[src/rtl/bist_sweep_ctrl.sv]
// bist_sweep_ctrl: exhaustive-sweep BIST controller.
// Drives every input pattern onto a small combinational CUT and waits SETTLE
// cycles per pattern. The CUT response is then folded into a MISR. At the end
// of the sweep the signature is compared against a supplied golden value.
module bist_sweep_ctrl #(
    parameter int                NUM_IN  = 5,
    parameter int                NUM_OUT = 2,
    parameter int                SIG_W   = 16,
    parameter logic [SIG_W-1:0]  POLY    = 16'h1021,
    parameter int                SETTLE  = 1
) (
    input  logic               clk,
    input  logic               rst,
    input  logic               start,
    input  logic               abort,
    output logic [NUM_IN-1:0]  cut_in,
    input  logic [NUM_OUT-1:0] cut_out,
    input  logic [SIG_W-1:0]   golden,
    output logic               busy,
    output logic               done,
    output logic [SIG_W-1:0]   signature,
    output logic               pass
);

    typedef enum logic [1:0] {
        S_IDLE,
        S_WAIT,
        S_CAPTURE,
        S_DONE
    } state_t;

    localparam logic [NUM_IN-1:0] PAT_LAST = '1;
    localparam logic [3:0]        SET_LAST = 4'(SETTLE - 1);

    state_t              state_q;
    logic [NUM_IN-1:0]   pat_q;
    logic [3:0]          set_q;
    logic [SIG_W-1:0]    sig_q;
    logic [SIG_W-1:0]    sig_d;
    logic [SIG_W-1:0]    cut_ext;
    logic                pass_q;
    logic                done_q;
    logic                busy_q;
    logic [NUM_IN-1:0]   cut_in_q;

    // Next MISR value: shift, fold back the polynomial, then mix in the CUT response.
    always_comb begin
        cut_ext                = '0;
        cut_ext[NUM_OUT-1:0]   = cut_out;
        sig_d = {sig_q[SIG_W-2:0], 1'b0} ^ (sig_q[SIG_W-1] ? POLY : '0) ^ cut_ext;
    end

    // Sweep FSM with all outputs registered; abort wins over every other transition.
    // NOTE: state uses non-blocking assignments so every register samples pre-edge values.
    always_ff @(posedge clk or posedge rst) begin
        if (rst) begin
            state_q  <= S_IDLE;
            pat_q    <= '0;
            set_q    <= '0;
            sig_q    <= '0;
            pass_q   <= 1'b0;
            done_q   <= 1'b0;
            busy_q   <= 1'b0;
            cut_in_q <= '0;
        end else begin
            done_q <= 1'b0;
            if (abort && state_q != S_IDLE) begin
                state_q  <= S_IDLE;
                pat_q    <= '0;
                set_q    <= '0;
                sig_q    <= '0;
                pass_q   <= 1'b0;
                busy_q   <= 1'b0;
                cut_in_q <= '0;
            end else begin
                case (state_q)
                    S_IDLE: begin
                        if (start && !abort) begin
                            pat_q    <= '0;
                            set_q    <= '0;
                            sig_q    <= '0;
                            pass_q   <= 1'b0;
                            busy_q   <= 1'b1;
                            cut_in_q <= '0;
                            state_q  <= S_WAIT;
                        end
                    end
                    S_WAIT: begin
                        set_q <= set_q + 4'd1;
                        if (set_q == SET_LAST) begin
                            state_q <= S_CAPTURE;
                        end
                    end
                    S_CAPTURE: begin
                        sig_q <= sig_d;
                        if (pat_q == PAT_LAST) begin
                            busy_q   <= 1'b0;
                            done_q   <= 1'b1;
                            cut_in_q <= '0;
                            state_q  <= S_DONE;
                        end else begin
                            pat_q    <= pat_q + 1'b1;
                            cut_in_q <= pat_q + 1'b1;
                            set_q    <= '0;
                            state_q  <= S_WAIT;
                        end
                    end
                    S_DONE: begin
                        pass_q  <= (sig_q == golden);
                        state_q <= S_IDLE;
                    end
                    default: begin
                        state_q <= S_IDLE;
                    end
                endcase
            end
        end
    end

    assign cut_in    = cut_in_q;
    assign busy      = busy_q;
    assign done      = done_q;
    assign signature = sig_q;
    assign pass      = pass_q;

endmodule

[config.mk]
export PLATFORM = ihp-sg13g2
export DESIGN_NAME = bist_sweep_ctrl
export DESIGN_NICKNAME = d
export VERILOG_FILES = /design/src/rtl/bist_sweep_ctrl.sv
export SDC_FILE = /design/constraint.sdc
export NUM_CORES = 1
export LEC_CHECK = 0
export BUFFER_PORTS_ARGS = -buffer_cell sg13g2_buf_2
export CAP_MARGIN = 20
export CORE_ASPECT_RATIO = 1.5
export CORE_MARGIN = 30
export CORE_UTILIZATION = 40
export CTS_BUF_LIST = sg13g2_buf_2
export DETAILED_ROUTE_END_ITERATION = 7
export PLACE_DENSITY = 0.71
export SYNTH_ARGS = -nofsm -noshare
export SYNTH_HDL_FRONTEND = slang
export SYNTH_SLANG_ARGS = --single-unit
export TNS_END_PERCENT = 30
[constraint.sdc]
create_clock -name clk -period 1.06 [get_ports clk]
set_input_delay 0.106 -clock clk [delete_from_list [all_inputs] [get_ports clk]]
set_output_delay 0.106 -clock clk [all_outputs]
set_load 0.005 [all_outputs]
==> run_results.csv, run 1 <==
group,metric,value,unit
outcome,status,"finished, final reports clean",
global_route,track_usage,4.31,%
critical_path,worst_r2r_startpoint,"pat_q[1]",
timing,final-setup-viol-count,0,
timing,slew_viol_final,0,
critical_path,timing.rr.end,"set_q[2]",
route,detail-route-antenna-nets,0,
timing,fin_crit,983,ps
critical_path,critPathBufInv,0,
finish,num_antenna_cells,0,
route,routed_wl,6.97,mm
yosys,ys.flop_type,"dfrbpq_1",
critical_path,cp_max_fo,6,
finish,fill_cells,498,
timing,slew_headroom,91.6,%
yosys,yosys.area.top_type,"dfrbpq_1",
global_route,grt.overflow.total,0,
route,wl_metal2,4.22,mm
timing,setup_tns,0,ps
finish,finish.utilization,48.6,%
clocking,clkLatencyLatePin,250,ps
clocking,clkTransAtPathRegs,70,ps
clocking,cts_setup_buffers,0,
route,drc_errors,0,
pwr,p_int,2.12,mW
yosys,synthDistinctLibCells,25,
timing,rsz0062_at_grt,"false",
pwr,max-vdd-ir-drop,0.00771,V
run,max_cap_viol_count,0,
timing,finalCritPeriodShare,92.7,%
clocking,cts_buffer_depth,2,
critical_path,cp.arrival,1110,ps
route,wl_metal4,330,um
pwr,clock_power_share,18.6,%
critical_path,startpoint_type,"flip-flop",
yosys,yosysMostFrequentCell,"dfrbpq_1",
timing,worstMarginPinSlew,210,ps
critical_path,path_cells,"and4_2 > nand2_2 > o21ai_1 > a21o_1",
yosys,ys_ff_latch,35,
clocking,cts_tree,"built",
critical_path,path_depth,4,
place,dp.final_hpwl,5.72,mm
floorplan,die-area,23000,um2
floorplan,nWellTaps,0,
clocking,root_buffer,"buf_2",
floorplan,coreArea,8100,um2
floorplan,die-height,171,um
route,drt_iter0_markers,110,
place,routabilityCongestion,0.503,
critical_path,endpoint_kind,"flip-flop",
pwr,seq_power_share,72.4,%
timing,fin_ws,77.1,ps
hold_path,hold-path-cell-count,2,
timing,max_freq,1.02,GHz
yosys,synth_area_per_cell,16.9,um2
critical_path,reg2reg_slack,80,ps
yosys,yosys_warnings,1,
timing,drv_fanout,0,
place,portBuffers,45,
timing,clock_skew,9.96,ps
clocking,cts_inserted_buffers,9,
clocking,clock_sinks,35,
yosys,synth.cell_area,3310,um2
critical_path,rr_worst_depth,4,
critical_path,max_stage_delay,230,ps
finish,areaGrowthSynthToFinish,19.2,%
critical_path,startpoint,"pat_q[1]",
yosys,synth-seq-area-share,51.9,%
floorplan,die_x,134,um
pwr,p_sw_share,17.6,%
place,pre_cts_slack,41.6,ps
route,drt-vias-per-instance,5.57,
critical_path,setup.worst_path.end,"set_q[2]",
yosys,yosys-top-cells-count,"dfrbpq_1 (35), o21ai_1 (22), inv_1 (18)",
global_route,grt_max_degree,9,
timing,final_hold_viol_count,0,
critical_path,crit_required,1190,ps
hold_path,hold_path_class,"in2reg",
hold_path,min_from,"abort",
floorplan,rows,29,
finish,layout-drive-gt1-share,24.5,%
clocking,cts_resized,0,
yosys,synth_area_leaders,"dfrbpq_1 (52%), xor2_1 (7.5%), o21ai_1 (6.0%)",
route,dr_wl_metal3,2.42,mm
floorplan,start_util,40.8,%
pwr,p_sw,0.453,mW
yosys,synthCells,196,
global_route,grt_pass1_wl,10.5,mm
floorplan,io_pins,46,
route,vias,1526,
critical_path,crit_path_top_delay_cell,"dfrbpq_2",
pwr,p_leak,275,nW
global_route,grt_pass1_vias,1565,
global_route,antenna_found_initial,0,
critical_path,critical_path_class,"reg2reg",
route,drt-pass1-iter-count,4,
yosys,synth_top_area_share,51.9,%
route,wl_per_cell,25.4,um
pwr,p_comb_share,9.0,%
finish,final_nets,293,
pwr,powerDensity,653,nW/um2
yosys,syn-num-nets,218,
critical_path,crit_family,"compound AO/OA/AOI/OAI gates",
clocking,hold_buffers,0,
clocking,cts.htree.levels,3,
[layout make-up]
cell class                      count  area [um2]  area share (%)
Clock buffer                        9        81.6            2.07
Clock inverter                      5        27.2           0.691
Inverter                           18        98.0            2.49
Multi-Input combinational cell    136        1400            35.4
Sequential cell                    35        1720            43.6
Timing Repair Buffer               71         621            15.7
[metrics by stage]
stage               hold slack (ps)  power [mW]  area, um2  cells
floorplan                       165        2.04       3310    196
global placement                292        2.12       3820    260
detailed placement              297        2.13       3820    260
CTS                            26.8        2.59       3930    274
global route                   12.4        2.67       3940    274
finish                         46.2        2.57       3940    274
[worst min path at each step]
stage,to,slack (ps)
global placement,state_q[1],290
global route,state_q[1],10
floorplan,state_q[1],160
finish,state_q[1],50
CTS,state_q[1],30
detailed placement,state_q[1],300
[cell usage in the layout, fill, tap and decap left out, types with 3 or more instances in the layout]
| cell type | count |
|---|---|
| nand3_1 | 3 |
| nor2_1 | 16 |
| nand2_1 | 17 |
| o21ai_1 | 22 |
| buf_2 | 59 |
| dfrbpq_1 | 33 |
| buf_1 | 19 |
| xor2_1 | 17 |
| inv_1 | 23 |
| nand2b_1 | 6 |
| nor4_1 | 4 |
| nor3_1 | 3 |
| a21o_1 | 14 |
| a22oi_1 | 3 |
| xnor2_1 | 9 |
| a21oi_1 | 9 |
| nor2b_1 | 3 |
[power by group through the flow]
stage / sequential, mW / combinational (mW) / clock [mW]
2_1_floorplan: 1.88 / 0.160 / 0
3_3_place_gp: 1.89 / 0.230 / 0
3_5_place_dp: 1.89 / 0.234 / 0
4_1_cts: 1.86 / 0.235 / 0.499
5_1_grt: 1.86 / 0.257 / 0.548
6_report: 1.86 / 0.232 / 0.478
[registers in the layout, summed over array words and instances, names as in the netlist]
name       cells
done           1
pat_q          5
signature     16
busy           1
cut_in         5
set_q          4
state_q        2
pass           1
[per-layer routing]
layer   GRT usage (%)  vias up  share of wire, %
Metal1              -      826                 -
Metal5              0        -                 0
Metal2           12.7      663                61
Metal4          0.141        0               4.7
Metal3           5.28       37                35
[kinds of logic (layout without fill, tap and decap cells)]
kind of cell	Yosys count	in the layout	share of synthesized area, %
buf+inv	25	103	6.04
simple gates	62	62	15.8
compound gates	48	48	14.9
flops	35	35	51.9
xor+xnor	26	26	11.4
Power figures use the tool's default switching activity.
==> run 2, diff against run 1 <==
==> constraint.sdc (replaced) <==
create_clock -name clk -period 1.06 [get_ports clk]
set_input_delay 0.053 -clock clk [delete_from_list [all_inputs] [get_ports clk]]
set_output_delay 0.053 -clock clk [all_outputs]
set_load 0.005 [all_outputs]
==> run 2 against run 1 <==
  * Clock power up 2%
  * Critical endpoint is now set_q[1]
  * Critical path type unchanged
  * Worst hold slack worse by 6.6 ps
  * Die area unchanged
  * Flip-flop and latch count unchanged
  * Total power up 0.31%
==> run_results.csv, run 2 (synthesized netlist as in run 1, its figures left out) <==
group,metric,value,unit
outcome,status,"finished, final reports clean",
clocking,cts_inserted_buffers,9,
route,wl_per_cell,25.2,um
pwr,max-vdd-ir-drop,0.00333,V
global_route,grt_pass1_wl,10.6,mm
place,dp.final_hpwl,5.57,mm
finish,multi_input_comb_area,1400,um2
finish,fill_cells,481,
critical_path,critical_path_class,"reg2reg",
route,drt-pass1-iter-count,4,
critical_path,cp_max_fo,6,
timing,clock_skew,6.54,ps
hold_path,hold-path-cell-count,3,
critical_path,rr_worst_depth,4,
floorplan,coreArea,8100,um2
route,routed_wl,6.88,mm
floorplan,die-area,23000,um2
clocking,cts_tree,"built",
clocking,cts.htree.levels,3,
clocking,clkLatencyLatePin,240,ps
finish,final_nets,292,
finish,layout-drive-gt1-share,24.5,%
route,drc_errors,0,
floorplan,rows,29,
clocking,cts_buffer_depth,2,
pwr,powerDensity,656,nW/um2
timing,max_freq,1.02,GHz
finish,ff_latch_area,1720,um2
critical_path,cp.arrival,1100,ps
hold_path,hold_path_class,"in2reg",
floorplan,nWellTaps,0,
global_route,antenna_found_initial,0,
timing,rsz0062_at_grt,"false",
finish,num_antenna_cells,0,
floorplan,die_x,134,um
global_route,track_usage,4.26,%
clocking,cts_setup_buffers,0,
finish,final_cell_mix,"buf_2 (59), dfrbpq_1 (33), inv_1 (23)",
timing,final-setup-viol-count,0,
global_route,grt.overflow.total,0,
finish,areaGrowthSynthToFinish,19.0,%
timing,final_hold_viol_count,0,
clocking,root_buffer,"buf_2",
pwr,total_power,2.58,mW
timing,drv_fanout,0,
floorplan,die-height,171,um
critical_path,endpoint_kind,"flip-flop",
global_route,grt_pass1_vias,1570,
timing,setup_tns,0,ps
run,max_cap_viol_count,0,
floorplan,io_pins,46,
timing,slew_viol_final,0,
timing,fin_crit,977,ps
finish,final_common_cell,"buf_2",
place,routabilityCongestion,0.504,
route,detail-route-antenna-nets,0,
clocking,clkTransAtPathRegs,60,ps
route,drt_iter0_markers,113,
place,portBuffers,45,
clocking,clock_sinks,35,
timing,worstMarginPinSlew,217,ps
finish,largest_reg_flops,16,
route,vias,1524,
floorplan,start_util,40.8,%
timing,slew_headroom,91.4,%
global_route,grt_max_degree,9,
critical_path,startpoint_type,"flip-flop",
pwr,p_leak,276,nW
route,drt-vias-per-instance,5.58,
timing,finalCritPeriodShare,92.1,%
critical_path,crit_required,1190,ps
==> run 2: cell types whose count changed in the layout (fill, tap and decap cells not counted), sizes merged <==
cell / change
buf: -2
dlygate4sd3: +1
==> run 2: report_power, final <==
| group | switching [mW] | internal [mW] | total, mW |
|---|---|---|---|
| logic | 0.126 | 0.108 | 0.234 |
| clock network | 0.307 | 0.181 | 0.489 |
| registers | 0.0290 | 1.83 | 1.86 |
==> run 2: cell type report <==
| class | instances | area share (%) |
|---|---|---|
| Sequential cell | 35 | 43.7 |
| Multi-Input combinational cell | 136 | 35.6 |
| Timing Repair Buffer | 70 | 15.5 |
| Inverter | 18 | 2.49 |
| Clock buffer | 9 | 2.08 |
| Clock inverter | 5 | 0.692 |
==> run 2: path summary, 6_finish.rpt <==
kind,startpoint,to,slack (ps)
worst min register to register,cut_in[3],cut_in[3],320
worst max-delay path,pat_q[1],set_q[1],80
min in group asynchronous,rst,cut_in[0],150
max in group asynchronous,rst,pass,550
worst min-delay path,start,state_q[0],40
worst max register to register,pat_q[1],set_q[1],80
==> run 2: critical path, cell delays in order, from the launching register on <==
cell and delay (ps):
dfrbpq_2 230, and4_2 220, nand2_2 80, o21ai_1 190
a21o_1 150
==> run 2: layer usage <==
metal   vias up  track usage [%]  wire length [um]  part of all wire, %
Metal1      828                -                 -                    -
Metal2      674             12.3              4290                   62
Metal3       22             5.53              2480                   36
Metal4        0                0               107                  1.6
Metal5        -                0                 0                    0
==> run 2: metrics by stage <==
stage	hold WS, ps	utilization, %	std cells	cell area [um2]	worst slack [ps]
floorplan	112	-	196	3310	142
global placement	223	46.8	258	3800	66.7
detailed placement	226	46.8	258	3800	39.2
CTS	21.6	48.4	273	3920	19.6
global route	17.5	48.5	273	3930	4.58
finish	39.6	48.5	273	3930	83.4
==> run 2: what timing repair did <==
| item | 4_1_cts | 5_1_grt |
|---|---|---|
| endpoints found under the setup margin | 0 | 10 |
| gates resized for setup | 0 | 5 |
| hold buffers | 1 | 0 |
| hold endpoints to repair | 1 | 0 |
==> run 3, diff against run 2 <==
CORE_UTILIZATION = 55   (was 40)
PLACE_DENSITY = 0.9   (was 0.71)
==> run 3 against run 2 <==
  * Combinational power is 2% lower
  * Clock skew grew 1.3 ps
  * Die area shrank 17%
  * Worst hold slack improved by 4.7 ps
  * Clock-buffer cell count unchanged
  * Core utilization grew 17 points
  * Critical path type unchanged
  * Highest routed layer unchanged
==> run_results.csv, run 3 (synthesized netlist as in run 1, its figures left out) <==
group,metric,value,unit
hold_path,min_from,"start",
floorplan,die-height,155,um
critical_path,rr_worst_depth,5,
timing,rsz0062_at_grt,"false",
place,placed_area,3760,um2
timing,fin_crit,995,ps
critical_path,critical_path_class,"reg2reg",
timing,worstMarginPinSlew,236,ps
outcome,status,"finished, final reports clean",
timing,whs,44.3,ps
critical_path,crit_path_top_delay_cell,"dfrbpq_1",
global_route,grt.overflow.total,0,
finish,layout-drive-gt1-share,23.8,%
finish,stdcell_area,3900,um2
run,max_cap_viol_count,0,
floorplan,die_x,123,um
clocking,cts.htree.levels,3,
floorplan,die-area,19100,um2
timing,max_freq,1.01,GHz
critical_path,timing.rr.end,"pat_q[1]",
timing,fin_ws,65.0,ps
global_route,track_usage,5.04,%
pwr,powerDensity,658,nW/um2
critical_path,cp_max_fo,7,
clocking,cts_inserted_buffers,9,
route,drt-vias-per-instance,5.74,
critical_path,worst_r2r_startpoint,"state_q[0]",
timing,slew_headroom,90.6,%
critical_path,startpoint_type,"flip-flop",
place,portBuffers,45,
timing,finalCritPeriodShare,93.9,%
pwr,p_leak,147,nW
route,vias,1543,
timing,setup_tns,0,ps
finish,areaGrowthSynthToFinish,18.1,%
hold_path,min_to,"state_q[0]",
floorplan,rows,25,
floorplan,coreArea,5940,um2
clocking,clkTransAtPathRegs,60,ps
timing,drv_fanout,0,
clocking,clkLatencyLatePin,240,ps
hold_path,hold-path-cell-count,3,
critical_path,cp.arrival,1100,ps
timing,clock_skew,7.88,ps
finish,final_cell_mix,"buf_2 (56), dfrbpq_1 (33), inv_1 (23)",
route,wl_per_cell,25.5,um
route,drt-pass1-iter-count,4,
route,detail-route-antenna-nets,0,
timing,slew_viol_final,0,
hold_path,hold_path_class,"in2reg",
clocking,cts_setup_buffers,0,
place,pre_cts_slack,37.9,ps
critical_path,path_cells,"nor2_2 > and2_2 > buf_1 > o21ai_1 > a21oi_1",
global_route,grt_pass1_wl,10.5,mm
floorplan,nWellTaps,0,
clocking,cts_tree,"built",
route,drt_iter0_markers,126,
place,routabilityCongestion,0.518,
clocking,root_buffer,"buf_2",
finish,largest_reg_flops,16,
global_route,grt_pass1_vias,1587,
global_route,grt_max_degree,9,
pwr,total_power,2.57,mW
clocking,cts_buffer_depth,2,
critical_path,max_stage_delay,250,ps
route,drc_errors,0,
route,routed_wl,6.85,mm
pwr,max-vdd-ir-drop,0.00991,V
floorplan,start_util,55.6,%
finish,final_nets,288,
critical_path,crit_required,1170,ps
global_route,antenna_found_initial,0,
floorplan,io_pins,46,
timing,final_hold_viol_count,0,
finish,final_common_cell,"buf_2",
finish,num_antenna_cells,0,
place,dp.final_hpwl,5.54,mm
critical_path,endpoint_kind,"flip-flop",
clocking,clock_sinks,35,
critical_path,reg2reg_slack,70,ps
timing,final-setup-viol-count,0,
## run 3: worst max-delay path by stage
stage          slack [ps]       end  startpoint
2_1_floorplan         140  set_q[0]    pat_q[0]
3_3_place_gp           60  set_q[3]    pat_q[1]
3_5_place_dp           40  pat_q[1]  state_q[0]
4_1_cts                 1  pat_q[1]  state_q[0]
5_1_grt                 1  set_q[3]    pat_q[1]
6_report               70  pat_q[1]  state_q[0]
## run 3: through the flow
step                utilization [%]  instances
finish                         65.7        269
global route                   65.7        269
CTS                            65.4        269
detailed placement             63.3        254
global placement               63.3        254
floorplan                         -        196
## run 3: final cells by class
cell class                      instances  area [um2]
Fill cell                             295        2040
Sequential cell                        35        1720
Multi-Input combinational cell        136        1400
Timing Repair Buffer                   66         573
Inverter                               18        98.0
Clock buffer                            9        81.6
Clock inverter                          5        27.2
## run 3: worst max-delay path: cells and delay by family, from the launching register on
family          cells  cell delay [ps]
compound gates      2              180
buf+inv             1              150
flops               1              250
simple gates        2              280
## run 3: per-layer routing
metal | wire [um] | GRT usage [%] | share of wire (%) | up-vias
Metal5 | 0 | 0 | 0 | -
Metal4 | 201 | 0.0244 | 2.9 | 0
Metal3 | 2480 | 6.27 | 36 | 31
Metal2 | 4170 | 15.0 | 61 | 694
Metal1 | - | - | - | 818
## run 3: report_power, final
part | total [mW] | internal, mW | switching, mW
clock network | 0.476 | 0.181 | 0.295
registers | 1.86 | 1.83 | 0.0301
logic | 0.230 | 0.105 | 0.126
## run 3: timing repair
item / CTS / global route
endpoints found under the hold margin: 1 / 0
resized for setup: 0 / 5
hold buffers: 1 / 0
endpoints found under the setup margin: 0 / 19
